## src/rtl/daq_rd_sequencer_if.sv

```systemverilog
// DAQ link event-word stream between the readout sequencer and downstream.
// DV/DRDY handshake; a word moves on a clock edge with DV & DRDY.
interface daq_rd_sequencer_if;
  logic [15:0] DOUT;
  logic        DV;
  logic        DRDY;
  logic        LAST;

  modport master (
    output DOUT,
    output DV,
    output LAST,
    input  DRDY
  );

  modport slave (
    input  DOUT,
    input  DV,
    input  LAST,
    output DRDY
  );
endinterface

```

## src/rtl/daq_rd_sequencer.sv

```systemverilog
// Readout sequencer: header pop, channel drain, framed 16-bit event stream.
// Optional RDSEQ_CHMASK_EN adds CH_MASK to drop channels from the stream.
module daq_rd_sequencer #(
  parameter int unsigned NCH     = 16,
  parameter logic [3:0]  HDR_KEY = 4'hA
) (
  input  logic             CLK,
  input  logic             RST_N,
  input  logic             ENABLE,
  input  logic [6:0]       SAMP_MAX,
  input  logic             RDY,
  input  logic [43:0]      L1A_SMP_OUT,
  input  logic [191:0]     DOUT_16CH,
`ifdef RDSEQ_CHMASK_EN
  input  logic [NCH-1:0]   CH_MASK,
`endif
  output logic             L1A_RD_EN,
  output logic [NCH-1:0]   RD_ENA,
  output logic             BUSY,
  output logic [15:0]      EVT_CNT,
  daq_rd_sequencer_if.master dq
);

  typedef enum logic [2:0] {
    S_IDLE,
    S_HPOP,
    S_HWAIT,
    S_HDR,
    S_DATA,
    S_TRL
  } state_t;

  state_t state_q, state_d;

  logic [6:0]     smax_q;
  logic [NCH-1:0] keep_q;
  logic [NCH-1:0] keep_in;
  logic [43:0]    hdr_q;
  logic [3:0]     ch_q;
  logic [6:0]     smp_q;
  logic [1:0]     hcnt_q;
  logic [11:0]    wcnt_q;
  logic           trl_q;
  logic           inf_q;
  logic [3:0]     inf_ch_q;
  logic           inf_keep_q;
  logic [15:0]    evt_q;

  logic [16:0]    buf_q [2];
  logic           rp_q;
  logic           wp_q;
  logic [1:0]     occ_q;

  logic           dv;
  logic [16:0]    head;
  logic           acc;
  logic [2:0]     used;
  logic           room;
  logic           start;
  logic           pop;
  logic           push;
  logic           push_l;
  logic [15:0]    push_w;
  logic [11:0]    samp;
  logic [15:0]    hdr_w;

`ifdef RDSEQ_CHMASK_EN
  assign keep_in = CH_MASK;
`else
  assign keep_in = '1;
`endif

  assign dv      = occ_q != 2'd0;
  assign head    = buf_q[rp_q];
  assign acc     = dv & dq.DRDY;
  assign dq.DV   = dv;
  assign dq.DOUT = dv ? head[15:0] : 16'h0;
  assign dq.LAST = dv & head[16];
  assign BUSY    = state_q != S_IDLE;
  assign EVT_CNT = evt_q;
  assign start   = (state_q == S_IDLE) & ENABLE & RDY;

  // Credit check: the word from a pop issued now lands two edges later,
  // so count what stays in the buffer after this cycle's accept.
  assign used = {1'b0, occ_q} + {2'b0, inf_q};
  assign room = used < (3'd2 + {2'b0, acc});

  assign samp = DOUT_16CH[inf_ch_q*12 +: 12];

  // Header word selected by the header push counter
  always_comb begin
    hdr_w = 16'h0;
    unique case (hcnt_q)
      2'd0: hdr_w = {HDR_KEY, hdr_q[23:12]};
      2'd1: hdr_w = {HDR_KEY, hdr_q[11:0]};
      2'd2: hdr_w = {4'hB, hdr_q[35:24]};
      2'd3: hdr_w = {4'hC, hdr_q[43:36], 4'h0};
      default: hdr_w = 16'h0;
    endcase
  end

  // Next state, pops and buffer pushes
  always_comb begin
    state_d   = state_q;
    L1A_RD_EN = 1'b0;
    pop       = 1'b0;
    push      = inf_q & inf_keep_q;
    push_w    = {inf_ch_q, samp};
    push_l    = 1'b0;
    unique case (state_q)
      S_IDLE: begin
        if (start) state_d = S_HPOP;
      end
      S_HPOP: begin
        L1A_RD_EN = 1'b1;
        state_d   = S_HWAIT;
      end
      S_HWAIT: begin
        state_d = S_HDR;
      end
      S_HDR: begin
        push   = room;
        push_w = hdr_w;
        if (room && hcnt_q == 2'd3) state_d = S_DATA;
      end
      S_DATA: begin
        pop = room;
        if (room && smp_q == smax_q && ch_q == 4'(NCH-1))
          state_d = S_TRL;
      end
      S_TRL: begin
        if (!inf_q && !trl_q && room) begin
          push   = 1'b1;
          push_w = {4'hE, wcnt_q + 12'd1};
          push_l = 1'b1;
        end
        if (acc && head[16]) state_d = S_IDLE;
      end
      default: state_d = S_IDLE;
    endcase
  end

  assign RD_ENA = pop ? (NCH'(1) << ch_q) : '0;

  // State register
  always_ff @(posedge CLK or negedge RST_N) begin
    if (!RST_N) state_q <= S_IDLE;
    else        state_q <= state_d;
  end

  // Event bookkeeping: config latch, counters, in-flight pop tracking
  always_ff @(posedge CLK or negedge RST_N) begin
    if (!RST_N) begin
      smax_q     <= '0;
      keep_q     <= '0;
      hdr_q      <= '0;
      ch_q       <= '0;
      smp_q      <= '0;
      hcnt_q     <= '0;
      wcnt_q     <= '0;
      trl_q      <= 1'b0;
      inf_q      <= 1'b0;
      inf_ch_q   <= '0;
      inf_keep_q <= 1'b0;
      evt_q      <= '0;
    end else begin
      if (start) begin
        smax_q <= SAMP_MAX;
        keep_q <= keep_in;
        ch_q   <= '0;
        smp_q  <= '0;
        hcnt_q <= '0;
        wcnt_q <= '0;
        trl_q  <= 1'b0;
      end
      if (state_q == S_HWAIT) hdr_q <= L1A_SMP_OUT;
      if (state_q == S_HDR && push) hcnt_q <= hcnt_q + 2'd1;
      if (pop) begin
        if (smp_q == smax_q) begin
          smp_q <= '0;
          ch_q  <= ch_q + 4'd1;
        end else begin
          smp_q <= smp_q + 7'd1;
        end
      end
      inf_q      <= pop;
      inf_ch_q   <= ch_q;
      inf_keep_q <= |(keep_q & RD_ENA);
      if (push) wcnt_q <= wcnt_q + 12'd1;
      if (push_l) trl_q <= 1'b1;
      if (state_q == S_TRL && acc && head[16])
        evt_q <= evt_q + 16'd1;
    end
  end

  // Two-entry output buffer holding {last, word}
  always_ff @(posedge CLK or negedge RST_N) begin
    if (!RST_N) begin
      buf_q[0] <= '0;
      buf_q[1] <= '0;
      rp_q     <= 1'b0;
      wp_q     <= 1'b0;
      occ_q    <= '0;
    end else begin
      if (push) begin
        buf_q[wp_q] <= {push_l, push_w};
        wp_q        <= ~wp_q;
      end
      if (acc) rp_q <= ~rp_q;
      occ_q <= occ_q + {1'b0, push} - {1'b0, acc};
    end
  end

endmodule

```

## src/flat_wrapper.sv

```systemverilog
// flat-port wrapper written by rule: the top's interface ports become plain ports
module daq_rd_sequencer_flat 
#(
  parameter int unsigned NCH     = 16,
  parameter logic [3:0]  HDR_KEY = 4'hA
)
  (CLK, RST_N, ENABLE, SAMP_MAX, RDY, L1A_SMP_OUT, DOUT_16CH, L1A_RD_EN, RD_ENA, BUSY, EVT_CNT, dq_DOUT, dq_DV, dq_LAST, dq_DRDY);
  daq_rd_sequencer_if dq_i ();
  input  logic CLK;
  input  logic RST_N;
  input  logic ENABLE;
  input  logic [6:0] SAMP_MAX;
  input  logic RDY;
  input  logic [43:0] L1A_SMP_OUT;
  input  logic [191:0] DOUT_16CH;
  output logic L1A_RD_EN;
  output logic [NCH-1:0] RD_ENA;
  output logic BUSY;
  output logic [15:0] EVT_CNT;
  output wire logic [$bits(dq_i.DOUT)-1:0] dq_DOUT;
  output wire logic [$bits(dq_i.DV)-1:0] dq_DV;
  output wire logic [$bits(dq_i.LAST)-1:0] dq_LAST;
  input wire logic [$bits(dq_i.DRDY)-1:0] dq_DRDY;
  assign dq_DOUT = dq_i.DOUT;
  assign dq_DV = dq_i.DV;
  assign dq_LAST = dq_i.LAST;
  assign dq_i.DRDY = dq_DRDY;
  daq_rd_sequencer #(.NCH(NCH), .HDR_KEY(HDR_KEY)) u_core (.CLK(CLK), .RST_N(RST_N), .ENABLE(ENABLE), .SAMP_MAX(SAMP_MAX), .RDY(RDY), .L1A_SMP_OUT(L1A_SMP_OUT), .DOUT_16CH(DOUT_16CH), .L1A_RD_EN(L1A_RD_EN), .RD_ENA(RD_ENA), .BUSY(BUSY), .EVT_CNT(EVT_CNT), .dq(dq_i));
endmodule
```

## config.mk

```make
export PLATFORM = ihp-sg13g2
export DESIGN_NAME = daq_rd_sequencer_flat
export DESIGN_NICKNAME = d
export VERILOG_FILES = /design/src/rtl/daq_rd_sequencer_if.sv /design/src/rtl/daq_rd_sequencer.sv /design/src/flat_wrapper.sv
export SDC_FILE = /design/constraint.sdc
export NUM_CORES = 1
export LEC_CHECK = 0
export BUFFER_PORTS_ARGS = -buffer_cell sg13g2_buf_2
export CAP_MARGIN = 15
export CORE_MARGIN = 18
export CORE_UTILIZATION = 40
export CTS_CLUSTER_DIAMETER = 80
export DETAILED_ROUTE_END_ITERATION = 8
export PLACE_DENSITY = 0.67
export SLEW_MARGIN = 20
export SYNTH_ARGS = -nofsm -noshare
export SYNTH_HDL_FRONTEND = slang
export SYNTH_SLANG_ARGS = --single-unit
```

## constraint.sdc

```tcl
create_clock -name CLK -period 1.94 [get_ports CLK]
set_clock_uncertainty 0.15 [all_clocks]
set_input_delay 0.388 -clock CLK [delete_from_list [all_inputs] [get_ports CLK]]
set_output_delay 0.388 -clock CLK [all_outputs]
set_load 0.03 [all_outputs]
```

==> impl_metrics.ini, run 1 <==
[floorplanning]
die_h_um = 232
dieWidth_um = 232
boundaryPins = 300
taps = 0
start_util_pct = 40.8
core_um2 = 37700
rows = 51
die-area_um2 = 53800

[grt]
grt_pass1_wl_um = 58000
grt_pass1_vias = 7829
grt.total_usage_pct = 9.46
antenna_found_initial = 0
grt_max_degree = 17
grt_overflow = 0

[yosys]
yosysWarnings = 1
synth_cell_types = 39
synth.top_cells.by_count = 141 x dfrbpq_1, 73 x nor2_1, 66 x mux2_1
synthesis.area_um2 = 15400
synth-seq-area-share_pct = 44.9
synth_top_cell_by_area = dfrbpq_1
synthFlopType = dfrbpq_1
ys_ff_latch = 141
syn_area_per_cell_um2 = 19.9
syn_inst = 772
synth_nets = 1020
synth_top_area_share_pct = 44.9
synthMostInstantiatedCell = dfrbpq_1
synth_area_leaders = dfrbpq_1 45%, mux4_1 15%, mux2_1 7.8%, a21oi_1 3.5%, nor2_1 3.4%

[worst_setup_path]
crit_path_end_kind = output port
r2r_start = u_core.inf_ch_q[3]
ff2ff_setup_slack_ns = 0.18
crit_fanout = 4
r2r_cells = 5
cp_top_family = simple AND/OR/NAND/NOR gates
cpMaxStageDelayCell = dfrbpq_2
required_ns = 1.40
cp_cell_sequence = nor2b_1, o21ai_1, nand4_1, buf_2, inv_4, nand3b_1, nor3_2, buf_8
critPathKind = reg -> out
critPathMaxStageDelay_ns = 0.19
critPathBufInv = 3
worstReg2RegEnd = u_core.buf_q[8]
start_kind = flip-flop
cp.arrival_ns = 1.50

[cells_and_area]
fin_area_um2 = 20100
area_delta_synth_final_pct = 31.0
final.fill_count = 2024
fin_util_pct = 53.5
regArea_um2 = 6910
layout-drive-gt1-share_pct = 35.6
multiInputGateArea_um2 = 7630
antenna_cells = 0
nNetsFinal = 1411
fin_cells = 1174

[hold_path]
min_to = u_core.hdr_q[37]
holdCritStartpoint = L1A_SMP_OUT[37]
hp-class = in -> reg
hold_depth = 2

[placed_design]
dp.cells = 1106
placed_cell_area_um2 = 18300
place_ws_ns = -0.0121
hpwl_um = 32100
io_buffers = 299
place.gp.congestion = 0.568

[sta]
hold_violations = 0
period_share_pct = 105
rsz0062_at_grt = true
max_clock_freq_mhz = 490
setup_slack_ns = -0.101
report.final.slew_viol_count = 0
relSlewSlack_pct = 87.1
drv_fanout = 1
finalSetupViolCount = 16
finalCriticalPeriod_ns = 2.04
worstMarginPinSlew_ns = 0.323

[detailed_routing]
first_pass_iters = 5
postRouteAntennaNets = 0
drc = 0
routed_wl_um = 38900
vias_per_cell = 6.07
wl_metal3_um = 16600
metal4_length_um = 730
wl_metal2_um = 21500
wl_per_cell_um = 33.1
drt_iter0_drc = 374
vias = 7129

[clock_tree]
h-tree-depth = 5
ctsRootBufferMaster = buf_8
cts_tree = built
cts_num_sinks = 141
ctsHoldBuffers = 0
clk_pin_slew_ns = 0.03
clk_path_buf_depth = 3
insertion_delay_ns = 0.37
cts_buffers = 49

[run]
drv_cap = 0

[power_and_ir_drop]
p_per_area_nw_per_um2 = 659
irDropWorstVdd_v = 0.0104
p_total_mw = 13.3
p_leak_nw = 1260

[status]
violations = fanout limit, setup timing
status = finished with violations
## how the worst max path moves through the flow
stage	cells after the start	to	startpoint
final	8	RD_ENA[2]	u_core.inf_q
after global routing	8	RD_ENA[2]	u_core.inf_q
after CTS	8	RD_ENA[6]	u_core.inf_q
after detailed placement	9	RD_ENA[9]	dq_DRDY
after global placement	9	RD_ENA[8]	dq_DRDY
after floorplan	8	RD_ENA[14]	dq_DRDY
## metrics by stage
stage / hold WS [ns] / TNS (ns)
after floorplan: 0.0411 / 0
final: 0.0555 / -0.994
after global routing: 0.0103 / -2.31
after global placement: 0.0979 / 0
after detailed placement: 0.0988 / -0.0198
after CTS: 0.0338 / -0.743
## layout by cell type, fill, tap and decap left out, types with 21 or more instances in the layout
cell type / Yosys / layout
a21oi_1: 59 / 59
buf_8: 9 / 52
mux2_1: 66 / 66
dfrbpq_1: 141 / 138
buf_1: 34 / 74
mux4_1: 62 / 62
nand2b_1: 24 / 24
buf_2: 18 / 314
nor2_1: 73 / 64
inv_1: 13 / 26
o21ai_1: 38 / 38
xnor2_1: 21 / 21
nand2_1: 56 / 56
## kinds of logic after synthesis
group / count (synthesis) / synth area share [%]
simple gates: 245 / 13.9
flops: 141 / 44.9
compound gates: 133 / 8.68
mux: 129 / 23.3
buf+inv: 88 / 5.83
xor+xnor: 36 / 3.40
## where the power goes
| group | total [mW] | switching (mW) | internal [mW] |
|---|---|---|---|
| Combinational | 3.86 | 1.88 | 1.98 |
| Sequential | 5.91 | 0.480 | 5.43 |
| Clock | 3.50 | 1.03 | 2.46 |
## registers in the layout (all words and copies together) (netlist names)
name / flops
u_core.smp_q: 7
u_core.trl_q: 1
u_core.hcnt_q: 2
u_core.state_q: 3
u_core.wp_q: 1
u_core.smax_q: 7
u_core.rp_q: 1
u_core.inf_ch_q: 4
u_core.EVT_CNT: 16
u_core.occ_q: 2
u_core.ch_q: 4
u_core.wcnt_q: 12
u_core.hdr_q: 44
u_core.inf_keep_q: 1
u_core.keep_q: 1
u_core.inf_q: 1
u_core.buf_q: 34
## what timing repair did
| action | in CTS | in global routing |
|---|---|---|
| resized for setup | 22 | 14 |
| pin swaps | 7 | 3 |
| endpoints found under the setup margin | 20 | 25 |
| setup buffers | 4 | 2 |
## final cells by class
| cell class | count | area share, % |
|---|---|---|
| multi-input cells | 543 | 37.9 |
| flip-flops and latches | 141 | 34.3 |
| repair buffers | 413 | 19.5 |
| clock buffers | 49 | 7.47 |
| inverters | 15 | 0.495 |
| clock inverters | 13 | 0.351 |
## per-layer routing
| metal | share of wire (%) | vias up | global-route usage (%) |
|---|---|---|---|
| Metal5 | 0 | - | 0 |
| Metal4 | 1.9 | 0 | 0.145 |
| Metal3 | 43 | 109 | 15.1 |
| Metal2 | 55 | 3263 | 23.6 |
| Metal1 | - | 3757 | - |
No activity file was read; power rests on OpenSTA's default activity.
==> run 2, diff against run 1 <==
- CORE_ASPECT_RATIO: not set -> 0.6
==> run 2 against run 1 <==
- the flow still finishes with violations (fanout limit, setup timing)
- utilization increased by 0.64 points
- design area about the same
- highest routed layer unchanged
- largest cell class unchanged
- critical path type unchanged
- register-to-register slack about the same
- total power increased by 0.64%
- sequential share of layout area about the same
- flip-flop and latch count unchanged
==> impl_metrics.ini, run 2 (same netlist as run 1, synthesis figures left out) <==
[status]
status = finished with violations
violations = fanout limit, setup timing

[detailed_routing]
routed_wl_um = 39300
vias = 7124
postRouteAntennaNets = 0
drc = 0
wl_per_cell_um = 33.4
wl_metal3_um = 18600
wl_metal2_um = 20200
vias_per_cell = 6.06
metal4_length_um = 455
first_pass_iters = 4
drt_iter0_drc = 280

[sta]
drv_fanout = 1
worstMarginPinSlew_ns = 0.335
rsz0062_at_grt = true
setup_slack_ns = -0.0597
relSlewSlack_pct = 86.6
report.final.slew_viol_count = 0
hold_violations = 0
finalCriticalPeriod_ns = 2.00
period_share_pct = 103
finalSetupViolCount = 15
max_clock_freq_mhz = 500

[clock_tree]
cts_buffers = 49
ctsRootBufferMaster = buf_8
clk_path_buf_depth = 3
clk_pin_slew_ns = 0.03
h-tree-depth = 5
cts_tree = built
insertion_delay_ns = 0.37
cts_num_sinks = 141

[grt]
grt_max_degree = 17
grt_pass1_vias = 7904
grt_pass1_wl_um = 57900
grt.total_usage_pct = 9.25
top_usage_layer = Metal2
antenna_found_initial = 0
grt_overflow = 0
grtUsagemetal2_pct = 21.0
groute.layer.metal4.usage_pct = 0.0711
use_metal3_pct = 16.4

[placed_design]
hpwl_um = 32500
dp.cells = 1107
io_buffers = 299
place.gp.congestion = 0.541
placed_cell_area_um2 = 18300

[cells_and_area]
fin_cells = 1176
layout-drive-gt1-share_pct = 35.5
final_common_cell = buf_2
area_delta_synth_final_pct = 31.0
multiInputGateArea_um2 = 7650
largest_register_ffs = 44
regArea_um2 = 6910
top_register = u_core.hdr_q
nNetsFinal = 1413
fin_area_um2 = 20100
antenna_cells = 0
final.fill_count = 2019
final_cell_mix = 310 x buf_2, 138 x dfrbpq_1, 80 x buf_1

[worst_setup_path]
ff2ff_setup_slack_ns = 0.18
critPathKind = reg -> out
crit_path_end_kind = output port
r2r_start = u_core.inf_ch_q[3]
start_kind = flip-flop
worstReg2RegEnd = u_core.buf_q[6]
startpoint = u_core.inf_q
cp.arrival_ns = 1.46
crit_fanout = 4
r2r_cells = 5
required_ns = 1.40

[power_and_ir_drop]
irDropWorstVdd_v = 0.0148
p_per_area_nw_per_um2 = 663
p_leak_nw = 1220

[floorplanning]
core_um2 = 37200
taps = 0
start_util_pct = 41.3
die-area_um2 = 54300
dieWidth_um = 289
die_h_um = 188
boundaryPins = 300
rows = 39

[hold_path]
holdCritStartpoint = L1A_SMP_OUT[8]
hold_depth = 2
hp-class = in -> reg
min_to = u_core.hdr_q[8]

[run]
drv_cap = 0
## run 2: cell types whose count changed in the layout (fill, tap and decap cells not counted)
cell     change
buf_8        -2
nor2_2       +2
or3_2        +1
buf_1        +6
or3_1        -1
buf_4        +2
nor2b_2      +1
buf_2        -4
nor2_1       -2
nor2b_1      -1
## run 2: per-stage QoR
step / total power, mW / hold slack, ns / utilization [%] / setup slack (ns) / setup TNS (ns)
after floorplan: 8.71 / 0.0411 / - / 0.0648 / 0
after global placement: 9.78 / 0.116 / 49.1 / 0.00486 / 0
after detailed placement: 9.84 / 0.119 / 49.1 / -0.00685 / -0.00685
after CTS: 13.4 / 0.0315 / 53.9 / -0.0618 / -0.557
after global routing: 14.0 / 0.0242 / 54.1 / -0.189 / -2.52
final: 13.4 / 0.0593 / 54.1 / -0.0597 / -0.498
## run 2: how the worst max path moves through the flow
stage / to / cells after the start
floorplan: RD_ENA[14] / 8
global placement: RD_ENA[10] / 9
detailed placement: RD_ENA[10] / 9
CTS: RD_ENA[10] / 9
global route: RD_ENA[11] / 9
finish: RD_ENA[2] / 9
## run 2: worst max-delay path, stage by stage (launching register included)
cell and delay [ns]:
dfrbpq_2 0.20, nor2b_2 0.09, o21ai_1 0.12, nand4_1 0.13, buf_4 0.12, inv_4 0.03, nand3b_1 0.10, buf_4 0.12
nor3_2 0.07, buf_2 0.13
## run 2: cell type report
type                            count  area share [%]
Clock buffer                       49            7.47
Clock inverter                     13           0.351
Inverter                           15           0.495
Multi-Input combinational cell    543            38.0
Sequential cell                   141            34.3
Timing Repair Buffer              415            19.4
## run 2: repair_timing
item | CTS | global route
setup endpoints to repair | 24 | 28
pin swaps | 4 | 3
setup buffers | 6 | 1
gates resized for setup | 27 | 15
hold buffers | 0 | 0
## run 2: layer usage
layer	vias to the layer above	share of wire, %
Metal4	0	1.2
Metal1	3752	-
Metal5	-	0
Metal3	71	47
Metal2	3301	52
## run 2: power breakdown
part           switching (mW)  internal (mW)
Combinational            1.94           1.95
Sequential              0.486           5.43
Clock                    1.08           2.46
==> run 3, diff against run 2 <==
- CELL_PAD_IN_SITES_DETAIL_PLACEMENT: not set -> 1
- CELL_PAD_IN_SITES_GLOBAL_PLACEMENT: not set -> 2
- CORE_UTILIZATION: 40 -> 35
- MAX_ROUTING_LAYER: not set -> Metal4
- PLACE_DENSITY: 0.67 -> 0.84
==> run 3 against run 2 <==
- the flow still finishes with violations (fanout limit, setup timing)
- via count increased by 2.8%
- register-to-register slack lost 0.05 ns
- worst setup slack got worse by 0.011 ns
- critical path type unchanged
==> impl_metrics.ini, run 3 (same netlist as run 1, synthesis figures left out) <==
[cells_and_area]
fin_util_pct = 47.1
fin_area_um2 = 20200
layout-drive-gt1-share_pct = 35.3
fin_cells = 1186
nNetsFinal = 1423
antenna_cells = 0
final_common_cell = buf_2
area_delta_synth_final_pct = 31.6
final_cell_mix = 314 x buf_2, 138 x dfrbpq_1, 87 x buf_1
largest_register_ffs = 44
top_register = u_core.hdr_q

[floorplanning]
taps = 0
rows = 42
start_util_pct = 35.8
die_h_um = 198
boundaryPins = 300
core_um2 = 42900
dieWidth_um = 307
die-area_um2 = 60800

[hold_path]
holdCritStartpoint = SAMP_MAX[4]
hp-class = in -> reg
hold_depth = 2
min_to = u_core.smax_q[4]

[sta]
setup_tns_ns = -0.318
period_share_pct = 104
worstMarginPinSlew_ns = 0.359
relSlewSlack_pct = 85.7
report.final.slew_viol_count = 0
hold_violations = 0
drv_fanout = 1
finalCriticalPeriod_ns = 2.01
max_clock_freq_mhz = 497
whs_ns = 0.0569
setup_slack_ns = -0.0711
rsz0062_at_grt = true
finalSetupViolCount = 11

[clock_tree]
clk_path_buf_depth = 3
cts_buffers = 49
ctsHoldBuffers = 0
cts_tree = built
ctsRootBufferMaster = buf_8
h-tree-depth = 5
cts_num_sinks = 141
clk_pin_slew_ns = 0.03
insertion_delay_ns = 0.37

[grt]
grt_max_degree = 17
antenna_found_initial = 0
grt.total_usage_pct = 12.7
grt_pass1_wl_um = 63500
grt_pass1_vias = 8336
grt_overflow = 0

[worst_setup_path]
r2r_start = u_core.inf_ch_q[3]
r2r_cells = 8
ff2ff_setup_slack_ns = 0.13
cp.arrival_ns = 1.47
crit_fanout = 4
critPathKind = reg -> out
start_kind = flip-flop
crit_path_end_kind = output port
required_ns = 1.40
worstReg2RegEnd = u_core.buf_q[1]

[placed_design]
io_buffers = 299
place_ws_ns = 0.0242
placed_cell_area_um2 = 18400
hpwl_um = 35400
place.gp.congestion = 0.657
dp.cells = 1117

[power_and_ir_drop]
p_sw_mw = 3.66
pwr-share-seq_pct = 44.2
internal_power_mw = 9.86
irDropWorstVdd_v = 0.0111
p_comb_share_pct = 29.6
netSwitchingFraction_pct = 27.0
p_per_area_nw_per_um2 = 668
clock_power_share_pct = 26.2
p_leak_nw = 1460
p_total_mw = 13.5

[run]
drv_cap = 0

[detailed_routing]
drt_iter0_drc = 287
vias = 7327
wl_metal2_um = 22600
routed_wl_um = 43100
wl_metal3_um = 20200
drc = 0
wl_per_cell_um = 36.3
first_pass_iters = 4
postRouteAntennaNets = 0
vias_per_cell = 6.18
metal4_length_um = 278

[status]
status = finished with violations
violations = fanout limit, setup timing
[run 3: cell types whose count changed in the layout (fill, tap and decap cells not counted)]
cell,delta
buf_2,+4
buf_8,+2
buf_1,+7
nor2_2,-1
nor2b_1,+1
buf_4,-3
nor2_1,+1
nor2b_2,-1
[run 3: worst max-delay path by stage]
stage,endpoint,slack (ns),start,depth (start not counted)
finish,RD_ENA[8],-0.07,u_core.inf_q,9
global route,RD_ENA[8],-0.21,u_core.inf_q,9
CTS,RD_ENA[8],-0.07,u_core.inf_q,9
detailed placement,RD_ENA[7],0.02,dq_DRDY,9
global placement,RD_ENA[11],0.06,dq_DRDY,9
floorplan,RD_ENA[14],0.06,dq_DRDY,8
[run 3: layout make-up]
| class | count | area [um2] |
|---|---|---|
| sequential | 141 | 6910 |
| clock buffer | 49 | 1500 |
| timing repair buffer | 425 | 4000 |
| multi-input combinational | 543 | 7640 |
| fill | 2824 | 22700 |
| inverter | 15 | 99.8 |
| clock inverter | 13 | 70.8 |
[run 3: what timing repair did]
item	4_1_cts	5_1_grt
pin swaps	5	2
setup endpoints to repair	24	29
gates resized for setup	34	5
setup buffers	5	2
[run 3: power groups by stage]
stage	sequential, mW	combinational, mW	clock (mW)
after global placement	5.99	3.88	0
after CTS	5.99	4.01	3.57
final	5.98	4.00	3.55
after global routing	6.09	4.38	3.72
after detailed placement	6.00	3.97	0
after floorplan	5.69	3.02	0
[run 3: per-layer routing]
layer	vias to the layer above	GRT usage [%]	part of all wire, %
Metal1	3769	-	-
Metal5	-	-	0
Metal2	3506	21.3	53
Metal3	52	15.9	47
Metal4	0	0	0.65
[run 3: worst max-delay path: stages, from the launching register on]
cell      delay [ns]
dfrbpq_2        0.19
nor2b_1         0.08
o21ai_1         0.11
nand4_1         0.12
buf_4           0.12
inv_4           0.04
nand3b_1        0.09
buf_2           0.13
nor3_2          0.12
buf_8           0.11
